This design was run with a modified .lib file in place of the original IHP SG13G2 PDK's. Gate delays, capacitances and power were changed (see the excerpt below), so these are not the results of the original IHP SG13G2. The PDK's .lef, .gds and wire RC files are unchanged.

## src/rtl/traffic_density_classifier.sv

```systemverilog
`timescale 1ns/1ps
// traffic_density_classifier
// Counts vehicle pixels per video frame and turns the per-frame total into a
// debounced one-bit flow-state select (0 = normal, 1 = heavy). Thresholds use
// hysteresis, and a new state is committed only after CONFIRM_FRAMES
// consecutive qualifying frames.
// Optional build macro: TDC_ROI_EN adds pix_x/pix_y inputs and restricts
// counting to a rectangular region of interest.
module traffic_density_classifier #(
   parameter int unsigned CNT_W          = 17,
   parameter int unsigned HIGH_TH        = 20000,
   parameter int unsigned LOW_TH         = 12000,
   parameter int unsigned CONFIRM_FRAMES = 4
`ifdef TDC_ROI_EN
   ,
   parameter int unsigned ROI_X0 = 0,
   parameter int unsigned ROI_X1 = 319,
   parameter int unsigned ROI_Y0 = 120,
   parameter int unsigned ROI_Y1 = 239
`endif
) (
   input  logic             clk,
   input  logic             reset,
   input  logic             frame_start,
   input  logic             pix_valid,
   input  logic             obj_pix,
`ifdef TDC_ROI_EN
   input  logic [9:0]       pix_x,
   input  logic [9:0]       pix_y,
`endif
   output logic             traffic_sel,
   output logic             sel_valid,
   output logic [CNT_W-1:0] frame_cnt,
   output logic             frame_done
);

   localparam logic [1:0] WAIT_FRAME = 2'd0;
   localparam logic [1:0] ACCUM      = 2'd1;
   localparam logic [1:0] EVAL       = 2'd2;

   localparam logic [CNT_W-1:0] HIGH_C    = CNT_W'(HIGH_TH);
   localparam logic [CNT_W-1:0] LOW_C     = CNT_W'(LOW_TH);
   localparam logic [3:0]       CONFIRM_C = 4'(CONFIRM_FRAMES);

   logic [1:0]       state;
   logic [CNT_W-1:0] acc;
   logic [3:0]       streak;
   logic [3:0]       streak_nxt;
   logic             hit;
   logic             qualify;

   // Pixel qualification: valid vehicle pixel, optionally inside the ROI
`ifdef TDC_ROI_EN
   always_comb begin
      hit = pix_valid & obj_pix
          & (pix_x >= 10'(ROI_X0)) & (pix_x <= 10'(ROI_X1))
          & (pix_y >= 10'(ROI_Y0)) & (pix_y <= 10'(ROI_Y1));
   end
`else
   always_comb begin
      hit = pix_valid & obj_pix;
   end
`endif

   // Frame qualifies when it argues for leaving the current state
   always_comb begin
      qualify    = traffic_sel ? (frame_cnt < LOW_C) : (frame_cnt >= HIGH_C);
      streak_nxt = streak + 4'd1;
   end

   // Frame sequencing and saturating pixel accumulator
   always_ff @(posedge clk or posedge reset) begin
      if (reset) begin
         state      <= WAIT_FRAME;
         acc        <= '0;
         frame_cnt  <= '0;
         frame_done <= 1'b0;
      end else begin
         frame_done <= 1'b0;
         case (state)
            WAIT_FRAME: begin
               if (frame_start) begin
                  state <= ACCUM;
                  acc   <= CNT_W'(hit);
               end
            end
            ACCUM, EVAL: begin
               if (frame_start) begin
                  // the frame_start pixel belongs to the new frame
                  state      <= EVAL;
                  frame_cnt  <= acc;
                  frame_done <= 1'b1;
                  acc        <= CNT_W'(hit);
               end else begin
                  state <= ACCUM;
                  if (hit && (acc != '1)) begin
                     acc <= acc + CNT_W'(1);
                  end
               end
            end
            default: state <= WAIT_FRAME;
         endcase
      end
   end

   // Hysteresis decision with consecutive-frame confirmation
   always_ff @(posedge clk or posedge reset) begin
      if (reset) begin
         traffic_sel <= 1'b0;
         sel_valid   <= 1'b0;
         streak      <= '0;
      end else begin
         sel_valid <= 1'b0;
         if (state == EVAL) begin
            if (qualify) begin
               if (streak_nxt >= CONFIRM_C) begin
                  traffic_sel <= ~traffic_sel;
                  sel_valid   <= 1'b1;
                  streak      <= '0;
               end else begin
                  streak <= streak_nxt;
               end
            end else begin
               streak <= '0;
            end
         end
      end
   end

endmodule
```

## config.mk

```make
export PLATFORM = ihp-sg13g2
export DESIGN_NAME = traffic_density_classifier
export DESIGN_NICKNAME = d
export VERILOG_FILES = /design/src/rtl/traffic_density_classifier.sv
export SDC_FILE = /design/constraint.sdc
export NUM_CORES = 1
export LEC_CHECK = 0
export ABC_AREA = 1
export BUFFER_PORTS_ARGS = -buffer_cell sg13g2_buf_2
export CAP_MARGIN = 20
export CORE_UTILIZATION = 45
export DETAILED_ROUTE_END_ITERATION = 10
export GPL_TIMING_DRIVEN = 0
export HOLD_SLACK_MARGIN = 0.06
export LIB_FILES = /design/modified/sg13g2_stdcell_typ_1p20V_25C.lib
export PLACE_DENSITY = 0.67
export SYNTH_ARGS = -nofsm -noshare
export SYNTH_HDL_FRONTEND = slang
export SYNTH_SLANG_ARGS = --single-unit
```

## constraint.sdc

```tcl
create_clock -name clk -period 4.4 [get_ports clk]
set_input_delay 0.88 -clock clk [delete_from_list [all_inputs] [get_ports clk]]
set_output_delay 0.88 -clock clk [all_outputs]
set_load 0.01 [all_outputs]
```

## ihp-sg13g2_excerpts/config.mk

```make
# From ihp-sg13g2/config.mk (excerpt)
# The design's config.mk overrides what is set with ?=.
export DONT_USE_CELLS += \
sg13g2_lgcp_1 \
sg13g2_sighold \
sg13g2_slgcp_1 \
sg13g2_dfrbp_2
export IO_PLACER_V ?= Metal2
export IO_PLACER_H ?= Metal3
export CORE_MARGIN ?= 17.5
export PLACE_DENSITY ?= 0.65
export MIN_ROUTING_LAYER    ?= Metal2
export MAX_ROUTING_LAYER    ?= Metal5
```

## ihp-sg13g2_excerpts/tech.lef

```lef
# From ihp-sg13g2/lef/sg13g2_tech.lef (excerpt)
LAYER Metal1
  TYPE ROUTING ;
  DIRECTION HORIZONTAL ;
  PITCH 0.42 ;
  WIDTH 0.16 ;
END Metal1
LAYER Metal2
  TYPE ROUTING ;
  DIRECTION VERTICAL ;
  PITCH 0.48 ;
  WIDTH 0.20 ;
END Metal2
LAYER Metal3
  TYPE ROUTING ;
  DIRECTION HORIZONTAL ;
  PITCH 0.42 ;
  WIDTH 0.20 ;
END Metal3
LAYER Metal4
  TYPE ROUTING ;
  DIRECTION VERTICAL ;
  PITCH 0.48 ;
  WIDTH 0.20 ;
END Metal4
LAYER Metal5
  TYPE ROUTING ;
  DIRECTION HORIZONTAL ;
  PITCH 0.42 ;
  WIDTH 0.20 ;
END Metal5
# From ihp-sg13g2/lef/sg13g2_stdcell.lef (excerpt)
SITE CoreSite
  CLASS CORE ;
  SIZE 0.48 BY 3.78 ;
END CoreSite
```

## ihp-sg13g2_excerpts/setRC.tcl

```tcl
# From ihp-sg13g2/setRC.tcl (excerpt)
# Resistance in kohm and capacitance in pF, per um of wire. Final timing uses extracted values instead.
set_layer_rc -layer Metal2 -resistance 2.53519E-03 -capacitance 1.69121E-04
set_layer_rc -layer Metal3 -resistance 1.54329E-03 -capacitance 1.82832E-04
set_layer_rc -layer Metal4 -resistance 6.31424E-04 -capacitance 1.66454E-04
set_layer_rc -layer Metal5 -resistance 6.84051E-04 -capacitance 8.57431E-05
set_wire_rc -signal -resistance 2.07259E-03 -capacitance 1.73072E-04
set_wire_rc -clock -resistance 2.48603E-03 -capacitance 1.44812E-04
```

## ihp-sg13g2_excerpts/modified/cells.lib

```liberty
/* modified .lib (not the original values) */
/* Excerpt of the modified library that the flow read. Cells: for some kinds of gate, the type with
   the most total area after synthesis (run 1). It also covers part of the worst setup path after
   layout (run 1). Some of that path's arcs have their delay table, with only the index points near
   the path's slews and loads. The other tables are samples, cut to their first index points. Other
   cells, attributes and tables are omitted. */
/* /design/modified/sg13g2_stdcell_typ_1p20V_25C.lib (modified) */
library (sg13g2_stdcell_typ_1p20V_25C) {
  delay_model : table_lookup;
  capacitive_load_unit (1,pf);
  leakage_power_unit : "1pW";
  time_unit : "1ns";
  voltage_unit : "1V";
  input_threshold_pct_fall : 50;
  input_threshold_pct_rise : 50;
  nom_voltage : 1.2;
  output_threshold_pct_fall : 50;
  output_threshold_pct_rise : 50;
  slew_lower_threshold_pct_fall : 20;
  slew_lower_threshold_pct_rise : 20;
  slew_upper_threshold_pct_fall : 80;
  slew_upper_threshold_pct_rise : 80;
  power_lut_template (POWER_7x7ds1) {
    variable_1 : input_transition_time;
    variable_2 : total_output_net_capacitance;
  }
  lu_table_template (TIMING_DELAY_7x7ds1) {
    variable_1 : input_net_transition;
    variable_2 : total_output_net_capacitance;
  }
  power_lut_template (passive_POWER_7x1ds1) {
    variable_1 : input_transition_time;
  }
  cell (sg13g2_a21oi_1) {
    area : 9.072;
    cell_leakage_power : 127.069;
    pin (Y) {
      direction : "output";
      function : "!((A1*A2)+B1)";
      internal_power () {
        related_pin : "B1";
        rise_power (POWER_7x7ds1) {
          index_1 ("0.0186, 0.0966");
          index_2 ("0.001, 0.0234");
          values ( \
            "0.00136696, 0.0016397", \
            "0.00133073, 0.00148801" \
          );
        }
      }
    }
    pin (A1) {
      direction : "input";
      capacitance : 0.00400851;
    }
    pin (A2) {
      direction : "input";
      capacitance : 0.00405582;
    }
    pin (B1) {
      direction : "input";
      capacitance : 0.00382813;
    }
  }
  cell (sg13g2_a21oi_2) {
    area : 14.5152;
    pin (Y) {
      direction : "output";
      function : "!((A1*A2)+B1)";
      timing () {
        related_pin : "A1";
        timing_sense : negative_unate;
        timing_type : combinational;
        cell_rise (TIMING_DELAY_7x7ds1) {
          index_1 ("0.174, 0.3294, 0.6408");
          index_2 ("0.001, 0.0468");
          values ( \
            "0.0617845, 0.183276", \
            "0.0732955, 0.219992", \
            "0.0850072, 0.278527" \
          );
        }
        cell_fall (TIMING_DELAY_7x7ds1) {
          index_1 ("0.0966, 0.174, 0.3294");
          index_2 ("0.001, 0.0468");
          values ( \
            "0.0490674, 0.135258", \
            "0.0621123, 0.163617", \
            "0.08004, 0.208568" \
          );
        }
      }
    }
    pin (A1) {
      direction : "input";
      capacitance : 0.00773134;
    }
    pin (A2) {
      direction : "input";
      capacitance : 0.00808677;
    }
    pin (B1) {
      direction : "input";
      capacitance : 0.00750135;
    }
  }
  cell (sg13g2_buf_16) {
    area : 45.36;
    cell_leakage_power : 1759.45;
    pin (X) {
      direction : "output";
      function : "A";
      timing () {
        related_pin : "A";
        timing_sense : positive_unate;
        timing_type : combinational;
        cell_fall (TIMING_DELAY_7x7ds1) {
          index_1 ("0.0186, 0.0966");
          index_2 ("0.001, 0.3744, 0.624");
          values ( \
            "0.082691, 0.169724, 0.216559", \
            "0.131206, 0.219933, 0.266653" \
          );
        }
      }
    }
    pin (A) {
      direction : "input";
      capacitance : 0.0161974;
    }
  }
  cell (sg13g2_dfrbpq_1) {
    area : 48.9888;
    cell_leakage_power : 617.724;
    pin (Q) {
      direction : "output";
      function : "IQ";
      timing () {
        related_pin : "CLK";
        timing_sense : non_unate;
        timing_type : rising_edge;
        cell_rise (TIMING_DELAY_7x7ds1) {
          index_1 ("0.0186, 0.0966");
          index_2 ("0.001, 0.0234, 0.039");
          values ( \
            "0.231342, 0.327903, 0.392011", \
            "0.286947, 0.384359, 0.448638" \
          );
        }
      }
    }
    pin (CLK) {
      direction : "input";
      capacitance : 0.00288047;
      internal_power () {
        rise_power (passive_POWER_7x1ds1) {
          index_1 ("0.0186, 0.0966");
          values ( \
            "0.00850604, 0.00820859" \
          );
        }
      }
    }
    pin (D) {
      direction : "input";
      capacitance : 0.0014764;
    }
    pin (RESET_B) {
      direction : "input";
      capacitance : 0.00529013;
    }
    ff (IQ,IQN) {
      clear : "RESET_B'";
      clocked_on : "CLK";
      next_state : "D";
    }
  }
  cell (sg13g2_inv_1) {
    area : 5.4432;
    cell_leakage_power : 88.8345;
    pin (Y) {
      direction : "output";
      function : "!(A)";
    }
    pin (A) {
      direction : "input";
      capacitance : 0.00289612;
    }
  }
  cell (sg13g2_inv_4) {
    area : 10.8864;
    pin (Y) {
      direction : "output";
      function : "!(A)";
      timing () {
        related_pin : "A";
        timing_sense : negative_unate;
        timing_type : combinational;
        cell_fall (TIMING_DELAY_7x7ds1) {
          index_1 ("0.0186, 0.0966, 0.174");
          index_2 ("0.001, 0.0936");
          values ( \
            "0.012849, 0.0569703", \
            "0.0252644, 0.0929648", \
            "0.0315478, 0.119785" \
          );
        }
      }
    }
    pin (A) {
      direction : "input";
      capacitance : 0.0113333;
    }
  }
  cell (sg13g2_mux2_1) {
    area : 18.144;
    cell_leakage_power : 231.559;
    pin (X) {
      direction : "output";
      function : "(!S*A0)+(S*A1)";
      timing () {
        related_pin : "A0";
        timing_sense : positive_unate;
        timing_type : combinational;
        cell_rise (TIMING_DELAY_7x7ds1) {
          index_1 ("0.0186, 0.0966");
          index_2 ("0.001, 0.0234");
          values ( \
            "0.074652, 0.141382", \
            "0.108209, 0.175254" \
          );
        }
      }
    }
    pin (A0) {
      direction : "input";
      capacitance : 0.00316983;
    }
    pin (A1) {
      direction : "input";
      capacitance : 0.00328846;
    }
    pin (S) {
      direction : "input";
      capacitance : 0.00575735;
    }
  }
  cell (sg13g2_nand2_1) {
    area : 7.2576;
    cell_leakage_power : 86.1203;
    pin (Y) {
      direction : "output";
      function : "!(A*B)";
    }
    pin (A) {
      direction : "input";
      capacitance : 0.00285707;
    }
    pin (B) {
      direction : "input";
      capacitance : 0.00294834;
    }
  }
  cell (sg13g2_nand2_2) {
    area : 10.8864;
    pin (Y) {
      direction : "output";
      function : "!(A*B)";
      timing () {
        related_pin : "A";
        timing_sense : negative_unate;
        timing_type : combinational;
        cell_fall (TIMING_DELAY_7x7ds1) {
          index_1 ("0.0966, 0.174, 0.3294, 0.6408");
          index_2 ("0.001, 0.0468, 0.078");
          values ( \
            "0.06667, 0.232742, 0.324952", \
            "0.0828294, 0.282005, 0.379871", \
            "0.10458, 0.359511, 0.473917", \
            "0.136097, 0.475021, 0.62025" \
          );
        }
      }
    }
    pin (A) {
      direction : "input";
      capacitance : 0.0055357;
    }
    pin (B) {
      direction : "input";
      capacitance : 0.005656;
    }
  }
  cell (sg13g2_nor2_1) {
    area : 7.2576;
    cell_leakage_power : 104.484;
    pin (Y) {
      direction : "output";
      function : "!(A+B)";
      internal_power () {
        related_pin : "B";
        rise_power (POWER_7x7ds1) {
          index_1 ("0.0186, 0.0966, 0.174");
          index_2 ("0.001, 0.0234, 0.039");
          values ( \
            "0.00130969, 0.00155465, 0.00155612", \
            "0.00126078, 0.00140614, 0.00142697", \
            "0.00135113, 0.00139317, 0.00140434" \
          );
        }
      }
    }
    pin (A) {
      direction : "input";
      capacitance : 0.00410492;
    }
    pin (B) {
      direction : "input";
      capacitance : 0.00394073;
    }
  }
  cell (sg13g2_nor4_2) {
    area : 21.7728;
    pin (Y) {
      direction : "output";
      function : "!(A+B+C+D)";
      timing () {
        related_pin : "D";
        timing_sense : negative_unate;
        timing_type : combinational;
        cell_rise (TIMING_DELAY_7x7ds1) {
          index_1 ("0.0966, 0.174");
          index_2 ("0.001, 0.0468");
          values ( \
            "0.0778835, 0.328978", \
            "0.093969, 0.353552" \
          );
        }
      }
    }
    pin (A) {
      direction : "input";
      capacitance : 0.00777449;
    }
    pin (B) {
      direction : "input";
      capacitance : 0.00771817;
    }
    pin (C) {
      direction : "input";
      capacitance : 0.00765728;
    }
    pin (D) {
      direction : "input";
      capacitance : 0.00747086;
    }
  }
  cell (sg13g2_o21ai_1) {
    area : 9.072;
    cell_leakage_power : 186.161;
    pin (Y) {
      direction : "output";
      function : "!((A1+A2)*B1)";
      timing () {
        related_pin : "A1";
        timing_sense : negative_unate;
        timing_type : combinational;
        cell_rise (TIMING_DELAY_7x7ds1) {
          index_1 ("0.0186, 0.0966");
          index_2 ("0.001, 0.0234");
          values ( \
            "0.0782046, 0.261644", \
            "0.111558, 0.299557" \
          );
        }
      }
    }
    pin (A1) {
      direction : "input";
      capacitance : 0.00380985;
    }
    pin (A2) {
      direction : "input";
      capacitance : 0.00377488;
    }
    pin (B1) {
      direction : "input";
      capacitance : 0.00362688;
    }
  }
  cell (sg13g2_xnor2_1) {
    area : 14.5152;
    cell_leakage_power : 259.04;
    pin (Y) {
      direction : "output";
      function : "!(A^B)";
      timing () {
        related_pin : "A";
        timing_sense : non_unate;
        timing_type : combinational;
        cell_rise (TIMING_DELAY_7x7ds1) {
          index_1 ("0.0186, 0.0966");
          index_2 ("0.001, 0.0234");
          values ( \
            "0.0630995, 0.216241", \
            "0.0950478, 0.253556" \
          );
        }
      }
    }
    pin (A) {
      direction : "input";
      capacitance : 0.00556557;
    }
    pin (B) {
      direction : "input";
      capacitance : 0.00503743;
    }
  }
}
```

(results with the modified .lib)
# Yosys cells after proc, flatten, opt, wreduce, memory -nomap -nowiden
# Cells that the tools add are included.
word_totals:
  out_inout_bits: 20
  word_cells: 41
  in_bits: 5
  register_bits: 43
classes:
  n_bitwise: 2
  n_reduce_logical: 7
  n_eq_ne: 5
  muxes: 15
  add_sub_neg: 2
  n_lt_le_gt_ge: 3
ops:
  columns: ["cell", "count"]
  rows:
  - ["17-bit 2-to-1 mux", 3]
  - ["17-bit one-hot mux with 2 select lines", 1]
  - ["17-bit by 1-bit adder with 17-bit output (second input constant)", 1]
  - ["17-bit by 15-bit greater-or-equal comparator with 1-bit output (second input constant)", 1]
  - ["17-bit by 14-bit less-than comparator with 1-bit output (second input constant)", 1]
  - ["17-bit inequality test (second input constant)", 1]
  - ["4-bit 2-to-1 mux", 2]
  - ["1-bit 2-to-1 mux", 6]
  - ["3-bit AND reduction", 2]
  - ["4-bit by 1-bit adder with 4-bit output (second input constant)", 1]
  - ["4-bit by 3-bit greater-or-equal comparator with 1-bit output (second input constant)", 1]
  - ["2-bit 2-to-1 mux", 2]
  - ["2-bit one-hot mux with 2 select lines", 1]
  - ["3-bit inequality test (second input constant)", 1]
  - ["2-bit by 1-bit == test with 1-bit output (second input constant)", 1]
  - ["2-bit == test (second input constant)", 1]
  - ["2-bit zero test", 1]
  - ["2-bit inequality test (second input constant)", 1]
  - ["2-bit AND reduction", 1]
  - ["2-bit nonzero test", 1]
  - ["2-bit OR reduction", 1]
  - ["1-bit bitwise AND", 1]
  - ["1-bit logical AND", 1]
  - ["1-bit NOT", 1]

# Longest topological paths before layout
# Gate-level depths: netlist (run 1).
logic_depth:
  word_depth: 5
  ltp_mapped: 13
  mapped_depth_nobuf: 12

# Least setup slack after synthesis (run 1)
# No wires, ideal clock.
synth_path:
  path_type: "reg-to-reg"
  start: "reg acc[0]"
  end: "reg acc[5]"
  synth_period_minus_slack_ps: 2107
  t_arrival_ps: 1928
  slack_ps: 2293
  stages_incl_launch_ff: 13
  setup_time_ps: 180
  required_ps: 4220
  path_buffers: 1
  path_cell_list: "dfrbpq_1 -> nand2_2 -> nor4_2 -> nand2_2 -> nor4_2 -> nand2_2 -> nor4_2 -> nand2_2 -> nor3_2 -> a21oi_2 -> buf_8 -> nor3_2 -> a21oi_2"
synth_between:
  elab_chain_cells: 4
  elab_cells_between_ends: 8
  classes_between: "1 x add/sub; 2 x eq/ne; 3 x mux; 2 x reduce/logical"
synth_lines:
  columns: ["item", "line_no", "text"]
  rows:
  - ["start: declaration", "46", "logic [CNT_W-1:0] acc;"]
  - ["start signal: assignment", "84", "acc <= CNT_W'(hit);"]
  - ["start signal: assignment", "93", "acc <= CNT_W'(hit);"]
  - ["start signal: assignment", "97", "acc <= acc + CNT_W'(1);"]
  - ["17-bit by 1-bit adder with 17-bit output / 17-bit inequality test (equally long branches)", "97, 96", null]
  - ["17-bit 2-to-1 mux / 1-bit logical AND (equally long branches)", "96", "if (hit && (acc != '1)) begin"]
  - ["17-bit 2-to-1 mux / 3-bit inequality test (equally long branches)", null, null]
  - ["17-bit one-hot mux with 2 select lines / 3-bit AND reduction (equally long branches)", null, null]
# Several ways; a longest one is shown, not always the timed one. The select of a mux whose other input is x is not followed.
# A chain may end at the register's enable or synchronous reset.

# Worst setup path after layout (run 1)
layout_path:
  start: "reg acc[0]"
  end: "reg acc[4]"
# The elaborated chain is that of the path after synthesis.

# Use of the excerpt's cells after synthesis (run 1)
synth_cell_usage:
  columns: ["cell_type", "count", "total_area_um2"]
  rows:
  - ["dfrbpq_1", 41, 2008.5]
  - ["nor2_1", 40, 290.3]
  - ["a21oi_1", 27, 244.9]
  - ["a21oi_2", 11, 159.7]
  - ["inv_1", 26, 141.5]
  - ["mux2_1", 5, 90.7]
  - ["o21ai_1", 9, 81.6]
  - ["nor4_2", 3, 65.3]
  - ["buf_16", 1, 45.4]
  - ["nand2_1", 6, 43.5]
  - ["nand2_2", 4, 43.5]
  - ["xnor2_1", 2, 29.0]
  - ["inv_4", 1, 10.9]
  - ["types not in the excerpt (12)", 45, 524.4]
  - ["total", 221, 3779.4]

# Slew, load and delay along the final worst setup path (run 1)
# With extracted wires. A load is pins plus wire; the timer also models wire resistance, so a delay can differ from the table's value at that load.
layout_launch:
  path_type: "reg-to-reg"
  launch_clk_at_ns: 0.3051
layout_path_arcs:
  columns: ["cell_type", "arc", "edges", "input_wire_delay_ns", "input_slew_ns", "fanout", "output_load_pF", "cell_delay_ns"]
  rows:
  - ["dfrbpq_1", "CLK to Q", "rise to rise", 0.0000, 0.0622, 5, 0.0344, 0.4046]
  - ["nand2_2", "A to Y", "rise to fall", 0.0006, 0.2145, 5, 0.0277, 0.2130]
  - ["nor4_2", "D to Y", "fall to rise", 0.0002, 0.1722, 3, 0.0174, 0.1867]
  - ["nand2_2", "A to Y", "rise to fall", 0.0002, 0.1898, 3, 0.0177, 0.1595]
  - ["nor4_2", "D to Y", "fall to rise", 0.0002, 0.1217, 3, 0.0215, 0.1967]
  - ["nand2_2", "A to Y", "rise to fall", 0.0004, 0.2130, 3, 0.0170, 0.1625]
  - ["nor4_2", "D to Y", "fall to rise", 0.0001, 0.1236, 3, 0.0194, 0.1853]
  - ["nand2_2", "A to Y", "rise to fall", 0.0003, 0.1983, 3, 0.0180, 0.1632]
  - ["nor3_2", "C to Y", "fall to rise", 0.0002, 0.1249, 4, 0.0228, 0.1610]
  - ["a21oi_2", "A1 to Y", "rise to fall", 0.0002, 0.1626, 2, 0.0129, 0.0859]
  - ["buf_1", "A to X", "fall to fall", 0.0002, 0.0592, 8, 0.0530, 0.2508]
  - ["nor2_2", "B to Y", "fall to rise", 0.0005, 0.2202, 1, 0.0120, 0.1074]
  - ["inv_4", "A to Y", "rise to fall", 0.0001, 0.0874, 8, 0.0562, 0.0622]
  - ["buf_16", "A to X", "fall to fall", 0.0005, 0.0497, 3, 0.0217, 0.1069]
  - ["buf_1", "A to X", "fall to fall", 0.0003, 0.0276, 8, 0.0782, 0.3060]
  - ["a21oi_2", "A1 to Y", "fall to rise", 0.0003, 0.3204, 1, 0.0030, 0.0791]
layout_path_end:
  t_arrival_ns: 3.1399
  required_ns: 4.5312
  slack_ns: 1.3913

(results with the modified .lib)
==> flow_metrics.tcl, run 1 <==
set metrics [dict create \
    status "finished clean" \
    cts_buffer_depth 2 \
    path_max_fanout 8 \
    path_class "flip-flop to flip-flop" \
    drv_cap 0 \
    drv_fanout 0 \
    drt_iter0_markers 62 \
    peakVddDrop_v 0.00166 \
    clk_pin_slew_worst_paths_ns 0.06 \
    remaining_drc_errors 0 \
    tightest_slew_ns 0.415 \
    dr.pass1.iters 4 \
    cp_top_family "simple AND/OR/NAND/NOR gates" \
    die_w_um 127 \
    synth_nets 226 \
    worstRegToRegCells 15 \
    cts_hold_buf 0 \
    insertion_delay_ns 0.31 \
    metal3_wirelength_um 2800 \
    syn_avg_cell_area_sq_um 17.1 \
    hold_class "flip-flop to flip-flop" \
    grt_pass1_wl_um 10400 \
    max_stage_delay_ns 0.40 \
    grt-ovfl-total 0 \
    dieArea_sq_um 16000 \
    synth_seq_cells 41 \
    cts_tree "built" \
    worstSetupStartpointType "flip-flop" \
    antenna_found_initial 0 \
    final-hold-violation-count 0 \
    gp_congestion 0.436 \
    path_buf_inv 4 \
    ant_nets 0 \
    avgViaCountPerCell 5.77 \
    end_kind "flip-flop" \
    routedLengthmetal2_um 3510 \
    crit_required_ns 4.53 \
    crit_top_cell "nand2_2" \
    skew_ns 0.00750 \
    synthCells 221 \
    cts-root-buf "buf_4" \
    vias 1597 \
    crit_arrival_ns 3.14 \
    ios 25 \
    hold_depth 2 \
    n_tap_cell 0 \
    finalCritPeriodShare 0.684 \
    yosys_warnings 1 \
    worstPathCellList "nand2_2 -> nor4_2 -> nand2_2 -> nor4_2 -> nand2_2 -> nor4_2 -> nand2_2 -> nor3_2 -> a21oi_2 -> buf_1 -> nor2_2 -> inv_4 -> buf_16 -> buf_1 -> a21oi_2" \
    grtUsageTotal 0.0598 \
    final_common_cell "dfrbpq_1" \
    cp.depth 15 \
    grt_pass1_vias 1637 \
    wl_per_cell_um 23.1 \
    core_sq_um 7930 \
    wl_metal4_um 90 \
    p_per_area_nw_per_um2 279 \
    synth_cell_type_count 25 \
    diodes 0 \
    post-cts-setup-buffer-count 0 \
    drive_gt1_frac 0.242 \
    layout.nets 277 \
    io_buffers 24 \
    num_rows 23 \
    num-fill-cells 462 \
    cts.sinks 41 \
    drt_wl_total_um 6410 \
    setup_tns_ns 0 \
    rsz0062_at_grt "false" \
    die_height_um 127 \
    slew_violations 0 \
    grt_max_degree 9 \
    fmax_mhz 332 \
    slowest_stage "dfrbpq_1" \
    syn_area_sq_um 3780 \
    htreeDepth 3 \
    relSlewSlack 0.835 \
    final_area_sq_um 4280 \
    hpwl_um 4920 \
    ys_seq_area_frac 0.531 \
    cts-buffers-inserted 9 \
    syn2layout_area_growth_pct 13.3 \
    cts_resized 0 \
    setup_viol 0 \
    period_minus_slack_ns 3.01 \
    final_cell_mix "dfrbpq_1 (41), nor2_1 (40), inv_1 (33), a21oi_1 (27), buf_2 (24)" \
    start_util 0.477 \
    total_leakage_power_nw 262 \
    dpl-instance-area_sq_um 4110 \
]
==> final timing paths <==
kind / endpoint / startpoint / slack (ns)
worst min register to register: streak[1]$_DFFE_PP0P_ / streak[1]$_DFFE_PP0P_ / 0.40
max in group asynchronous: streak[0]$_DFFE_PP0P_ / reset / 2.68
worst max-delay path: acc[4]$_DFFE_PP0P_ / acc[0]$_DFFE_PP0P_ / 1.39
worst min-delay path: streak[1]$_DFFE_PP0P_ / streak[1]$_DFFE_PP0P_ / 0.40
worst max register to register: acc[4]$_DFFE_PP0P_ / acc[0]$_DFFE_PP0P_ / 1.39
min in group asynchronous: acc[16]$_DFFE_PP0P_ / reset / 1.38
==> sequential cells by signal, indices dropped and copies added, names as in the netlist <==
register	cells
acc	17
frame_cnt	17
frame_done	1
sel_valid	1
state	2
streak	2
traffic_sel	1
==> cell usage after synthesis <==
cell type	count	area share
xnor2_1	2	0.0077
a21o_1	3	0.010
nor4_1	2	0.0058
dfrbpq_1	41	0.53
nor4_2	3	0.017
nand2b_1	2	0.0048
mux2_1	5	0.024
nor3_1	13	0.031
a21oi_1	27	0.065
buf_1	5	0.0096
inv_4	1	0.0029
o21ai_1	9	0.022
nand3b_1	1	0.0034
nor2_2	1	0.0029
buf_16	1	0.012
nand2_2	4	0.012
nand3_1	3	0.0072
buf_8	1	0.0062
nor2_1	40	0.077
nor2b_1	2	0.0048
mux2_2	1	0.0053
nand2_1	6	0.012
inv_1	26	0.037
nor3_2	11	0.048
a21oi_2	11	0.042
==> routing by layer <==
| metal | global-route usage | vias to the layer above | part of all wire |
|---|---|---|---|
| Metal1 | - | 877 | - |
| Metal2 | 0.159 | 707 | 0.55 |
| Metal3 | 0.0886 | 13 | 0.44 |
| Metal4 | 0 | 0 | 0.014 |
| Metal5 | 0 | - | 0 |
==> cells by family (layout without fill, tap and decap cells) <==
family	after synthesis	after routing	share of synthesized area
AND/OR/NAND/NOR	88	88	0.225
AO/OA/AOI/OAI	50	50	0.139
flip-flops	41	41	0.531
buffers and inverters	34	90	0.0682
multiplexers	6	6	0.0293
XOR/XNOR	2	2	0.00768
==> cell type report <==
cell class                      instances  area (sq um)  share of cell area
Clock buffer                            9           131              0.0305
Buffer                                  7           105              0.0246
Timing Repair Buffer                   40           334              0.0780
Inverter                               27           152              0.0356
Sequential cell                        41          2010               0.469
Multi-Input combinational cell        146          1510               0.353
Clock inverter                          7          38.1             0.00890
==> metrics by stage <==
stage | std cells | power, mW | setup WS [ns] | hold slack, ns | utilization
finish | 277 | 1.19 | 1.39 | 0.405 | 0.540
global route | 277 | 1.29 | 1.18 | 0.434 | 0.540
CTS | 277 | 1.21 | 1.39 | 0.403 | 0.540
detailed placement | 261 | 1.06 | 1.45 | 0.379 | 0.519
global placement | 245 | 1.04 | 2.01 | 0.379 | 0.504
floorplan | 221 | 0.926 | 2.29 | 0.361 | -
==> power breakdown <==
part | total [mW] | internal [mW] | switching [mW]
Sequential | 0.672 | 0.570 | 0.102
Clock | 0.141 | 0.0529 | 0.0877
Combinational | 0.381 | 0.120 | 0.261
Total | 1.19 | 0.743 | 0.450
==> worst min-delay path, stage by stage (launching register included) <==
cell and delay (ns):
dfrbpq_1 0.29, a21oi_1 0.04, nor3_1 0.03
No activity file was read; power rests on OpenSTA's default activity.
==> run 2: changes to the inputs <==
Clock period 4.4 ns to 3 ns, I/O delays scaled along.
(results with the modified .lib)
==> flow_metrics.tcl, run 2 (same netlist as run 1, synthesis figures left out) <==
set metrics [dict create \
    reg_top3 "acc x17, frame_cnt x17" \
    grt_pass1_wl_um 10400 \
    skew_ns 0.00712 \
    n_tap_cell 0 \
    gp_congestion 0.436 \
    clk_pin_slew_worst_paths_ns 0.06 \
    max_stage_delay_ns 0.38 \
    avgViaCountPerCell 5.72 \
    rsz0062_at_grt "false" \
    r2r_slack_ns 0.22 \
    remaining_drc_errors 0 \
    total_leakage_power_nw 263 \
    path_buf_inv 4 \
    intPower_mw 1.09 \
    worstRegToRegCells 15 \
    num_rows 23 \
    slowest_stage "dfrbpq_1" \
    status "finished clean" \
    path_max_fanout 8 \
    cp_top_family "simple AND/OR/NAND/NOR gates" \
    insertion_delay_ns 0.30 \
    drt_iter0_markers 59 \
    p_seq_frac 0.563 \
    dpl-instance-area_sq_um 4110 \
    worstPathCellList "nand2_2 -> nor4_2 -> nand2_2 -> nor4_2 -> nand2_2 -> nor4_2 -> nand2_2 -> nor3_2 -> a21oi_2 -> buf_2 -> nor2_2 -> inv_4 -> buf_16 -> buf_2 -> a21oi_2" \
    cts_buffer_depth 2 \
    cts_tree "built" \
    r2r_end "acc[2]$_DFFE_PP0P_" \
    path_class "flip-flop to flip-flop" \
    crit_top_cell "nand2_2" \
    finalNonFillerCells 277 \
    period_minus_slack_ns 2.78 \
    die_height_um 127 \
    num-fill-cells 461 \
    slew_violations 0 \
    layout.nets 277 \
    drive_gt1_frac 0.256 \
    cp-startpoint "acc[1]$_DFFE_PP0P_" \
    p_sw_frac 0.376 \
    drt_wl_total_um 6400 \
    io_buffers 24 \
    final_area_sq_um 4290 \
    setup_tns_ns 0 \
    final-hold-violation-count 0 \
    combPwrFrac 0.319 \
    wl_metal4_um 91 \
    metal3_wirelength_um 2770 \
    drv_fanout 0 \
    final_cell_mix "nor2_1 (40), dfrbpq_1 (40), inv_1 (33), a21oi_1 (27), buf_2 (27)" \
    tightest_slew_ns 0.407 \
    worstSetupStartpointType "flip-flop" \
    setup_viol 0 \
    syn2layout_area_growth_pct 13.5 \
    hold_class "flip-flop to flip-flop" \
    hpwl_um 4920 \
    grt-ovfl-total 0 \
    cts-buffers-inserted 9 \
    die_w_um 127 \
    grt_max_degree 9 \
    diodes 0 \
    fin_util 0.541 \
    cts-root-buf "buf_4" \
    dr.pass1.iters 4 \
    crit_required_ns 3.14 \
    end_kind "flip-flop" \
    core_sq_um 7930 \
    crit_end "acc[2]$_DFFE_PP0P_" \
    p_per_area_nw_per_um2 408 \
    vias 1585 \
    ios 25 \
    wl_per_cell_um 23.1 \
    ant_nets 0 \
    routedLengthmetal2_um 3550 \
    htreeDepth 3 \
    relSlewSlack 0.838 \
    fmax_mhz 360 \
    antenna_found_initial 0 \
    post-cts-setup-buffer-count 0 \
    cp.depth 15 \
    power_mw 1.75 \
    crit_arrival_ns 2.91 \
    dpl.cell_count 261 \
    start_util 0.477 \
    grt_pass1_vias 1634 \
    dieArea_sq_um 16000 \
    r2r-start "acc[1]$_DFFE_PP0P_" \
    peakVddDrop_v 0.00243 \
    switching_power_mw 0.659 \
    p_clk_frac 0.117 \
    min_from "streak[1]$_DFFE_PP0P_" \
    cts.sinks 41 \
    drv_cap 0 \
    finalCritPeriodShare 0.925 \
    grtUsageTotal 0.0598 \
]
## run 2: per-stage QoR
step	setup WS, ns	hold WS [ns]
final	0.224	0.405
after global routing	0.0336	0.434
after CTS	0.00879	0.403
after detailed placement	0.0454	0.379
after global placement	0.605	0.379
after floorplan	0.893	0.361
## run 2: metal layers
| layer | track usage | part of all wire | vias to the layer above |
|---|---|---|---|
| Metal2 | 0.160 | 0.55 | 699 |
| Metal5 | 0 | 0 | - |
| Metal3 | 0.0880 | 0.43 | 10 |
| Metal1 | - | - | 876 |
| Metal4 | 0 | 0.014 | 0 |
## run 2: worst min path at each step
stage,slack (ns),cells past startpoint,endpoint
floorplan,0.36,2,streak[1]$_DFFE_PP0P_
global placement,0.38,2,streak[1]$_DFFE_PP0P_
detailed placement,0.38,2,streak[1]$_DFFE_PP0P_
CTS,0.40,2,streak[1]$_DFFE_PP0P_
global route,0.43,2,streak[1]$_DFFE_PP0P_
finish,0.40,2,streak[1]$_DFFE_PP0P_
## run 2: what timing repair did
item,in CTS,in global routing
endpoints found under the hold margin,0,0
hold buffers,0,0
endpoints found under the setup margin,7,8
gates resized for setup,1,3
pin swaps,0,0
## run 2: area by class of cell
type / instances / area [sq um] / area share
clock inverter: 7 / 38.1 / 0.00888
inverter: 27 / 152 / 0.0355
timing repair buffer: 40 / 339 / 0.0791
buffer: 7 / 105 / 0.0245
sequential: 41 / 2010 / 0.469
multi-input combinational: 146 / 1510 / 0.353
clock buffer: 9 / 131 / 0.0305
## run 2: worst register-to-register path: stages (launching register included)
cell and delay [ns]:
dfrbpq_1 0.38, nand2_2 0.20, nor4_2 0.18, nand2_2 0.16, nor4_2 0.20, nand2_2 0.16, nor4_2 0.18, nand2_2 0.17
nor3_2 0.16, a21oi_2 0.09, buf_2 0.19, nor2_2 0.09, inv_4 0.06, buf_16 0.11, buf_2 0.21, a21oi_2 0.07
## run 2: power by group through the flow
stage / registers [mW] / clock network [mW] / logic [mW]
after detailed placement: 0.996 / 0 / 0.564
after global placement: 0.991 / 0 / 0.540
after floorplan: 0.993 / 0 / 0.365
after global routing: 1.01 / 0.238 / 0.638
final: 0.987 / 0.206 / 0.559
after CTS: 0.987 / 0.213 / 0.569
==> run 3: changes to the inputs <==
Settings changed: REMOVE_ABC_BUFFERS from default to 1.
(results with the modified .lib)
==> flow_metrics.tcl, run 3 (same netlist as run 1, synthesis figures left out) <==
set metrics [dict create \
    status "finished clean" \
    fin_hold_ws_ns 0.406 \
    htreeDepth 3 \
    clk_pin_slew_worst_paths_ns 0.06 \
    p_per_area_nw_per_um2 404 \
    avgViaCountPerCell 5.79 \
    routedLengthmetal2_um 3370 \
    n_tap_cell 0 \
    path_class "flip-flop to flip-flop" \
    setup_slack_ns 0.216 \
    crit_arrival_ns 2.92 \
    drt_wl_total_um 6430 \
    core_sq_um 7930 \
    fin_util 0.548 \
    drive_gt1_frac 0.247 \
    grtUsageTotal 0.0586 \
    syn2layout_area_growth_pct 15.0 \
    ios 25 \
    grt-ovfl-total 0 \
    vias 1663 \
    grt_pass1_wl_um 10400 \
    period_minus_slack_ns 2.78 \
    drv_cap 0 \
    fmax_mhz 359 \
    dpl-instance-area_sq_um 4050 \
    drt_iter0_markers 88 \
    antenna_found_initial 0 \
    setup_viol 0 \
    highest_layer "Metal4" \
    dpl.cell_count 260 \
    grt_pass1_vias 1733 \
    die_w_um 127 \
    tightest_slew_ns 0.362 \
    grt_max_degree 9 \
    io_buffers 24 \
    worstSetupStartpointType "flip-flop" \
    dr.pass1.iters 4 \
    reg_top3 "acc x17, frame_cnt x17" \
    total_leakage_power_nw 262 \
    layout.nets 287 \
    ant_nets 0 \
    gp_congestion 0.455 \
    remaining_drc_errors 0 \
    path_max_fanout 8 \
    dieArea_sq_um 16000 \
    wl_per_cell_um 22.4 \
    hold_depth 2 \
    relSlewSlack 0.856 \
    finalCritPeriodShare 0.928 \
    final-hold-violation-count 0 \
    start_util 0.477 \
    final_common_cell "nor2_1" \
    final_area_sq_um 4350 \
    cts-buffers-inserted 9 \
    r2r_slack_ns 0.22 \
    hold_class "flip-flop to flip-flop" \
    dp_slack_ns -0.335 \
    insertion_delay_ns 0.31 \
    num_rows 23 \
    hpwl_um 4540 \
    cts-root-buf "buf_4" \
    setup_tns_ns 0 \
    end_kind "flip-flop" \
    skew_ns 0.00422 \
    final_cell_mix "nor2_1 (40), dfrbpq_1 (38), inv_1 (33), buf_1 (30), a21oi_1 (27)" \
    cts_tree "built" \
    worstRegToRegCells 16 \
    finalNonFillerCells 287 \
    drv_fanout 0 \
    diodes 0 \
    metal3_wirelength_um 2900 \
    peakVddDrop_v 0.00325 \
    wl_metal4_um 162 \
    cts.sinks 41 \
    slew_violations 0 \
    cts_hold_buf 0 \
    die_height_um 127 \
    power_mw 1.75 \
    cts_buffer_depth 2 \
    rsz0062_at_grt "false" \
    crit_required_ns 3.14 \
]
-- run 3: changes by cell type in the layout (fill, tap and decap cells not counted) --
| cell | delta |
|---|---|
| buf_4 | +1 |
| dfrbpq_1 | -2 |
| dfrbpq_2 | +2 |
| buf_2 | -3 |
| buf_16 | -1 |
| buf_8 | +1 |
| buf_1 | +12 |
-- run 3: critical path, stage by stage, from the launching register on --
cell,delay (ns)
dfrbpq_2,0.34
nand2_2,0.15
nor4_2,0.20
nand2_2,0.16
nor4_2,0.18
nand2_2,0.16
nor4_2,0.20
nand2_2,0.16
nor3_2,0.17
a21oi_2,0.06
buf_1,0.18
buf_8,0.18
nor2_2,0.08
inv_4,0.04
buf_4,0.14
buf_8,0.15
a21oi_1,0.06
-- run 3: path summary, 6_finish.rpt --
path / start / end
max: acc[0]$_DFFE_PP0P_ / acc[11]$_DFFE_PP0P_
max in group asynchronous: reset / frame_cnt[1]$_DFFE_PP0P_
min in group asynchronous: reset / streak[0]$_DFFE_PP0P_
max reg2reg: acc[0]$_DFFE_PP0P_ / acc[11]$_DFFE_PP0P_
min reg2reg: streak[1]$_DFFE_PP0P_ / streak[1]$_DFFE_PP0P_
min: streak[1]$_DFFE_PP0P_ / streak[1]$_DFFE_PP0P_
-- run 3: final cells by class --
cell class                 count  area (sq um)
sequential                    41          2010
clock inverter                 7          38.1
inverter                      27           152
fill                         444          3580
clock buffer                   9           131
multi-input combinational    146          1510
timing repair buffer          57           497
-- run 3: where the power goes --
group          switching, mW  total [mW]  internal [mW]
Combinational          0.380       0.557          0.176
Clock                  0.132       0.209         0.0775
Sequential             0.149       0.988          0.839
Total                  0.661        1.75           1.09
-- run 3: what timing repair did --
action / CTS / global route
cloned: 0 / 0
setup endpoints to repair: 9 / 15
setup buffers: 0 / 11
resized for setup: 5 / 6
pin swaps: 1 / 8
-- run 3: layer usage --
layer | GRT usage | vias to the layer above
Metal1 | - | 896
Metal2 | 0.142 | 738
Metal3 | 0.0974 | 29
Metal4 | 0 | 0
Metal5 | 0 | -
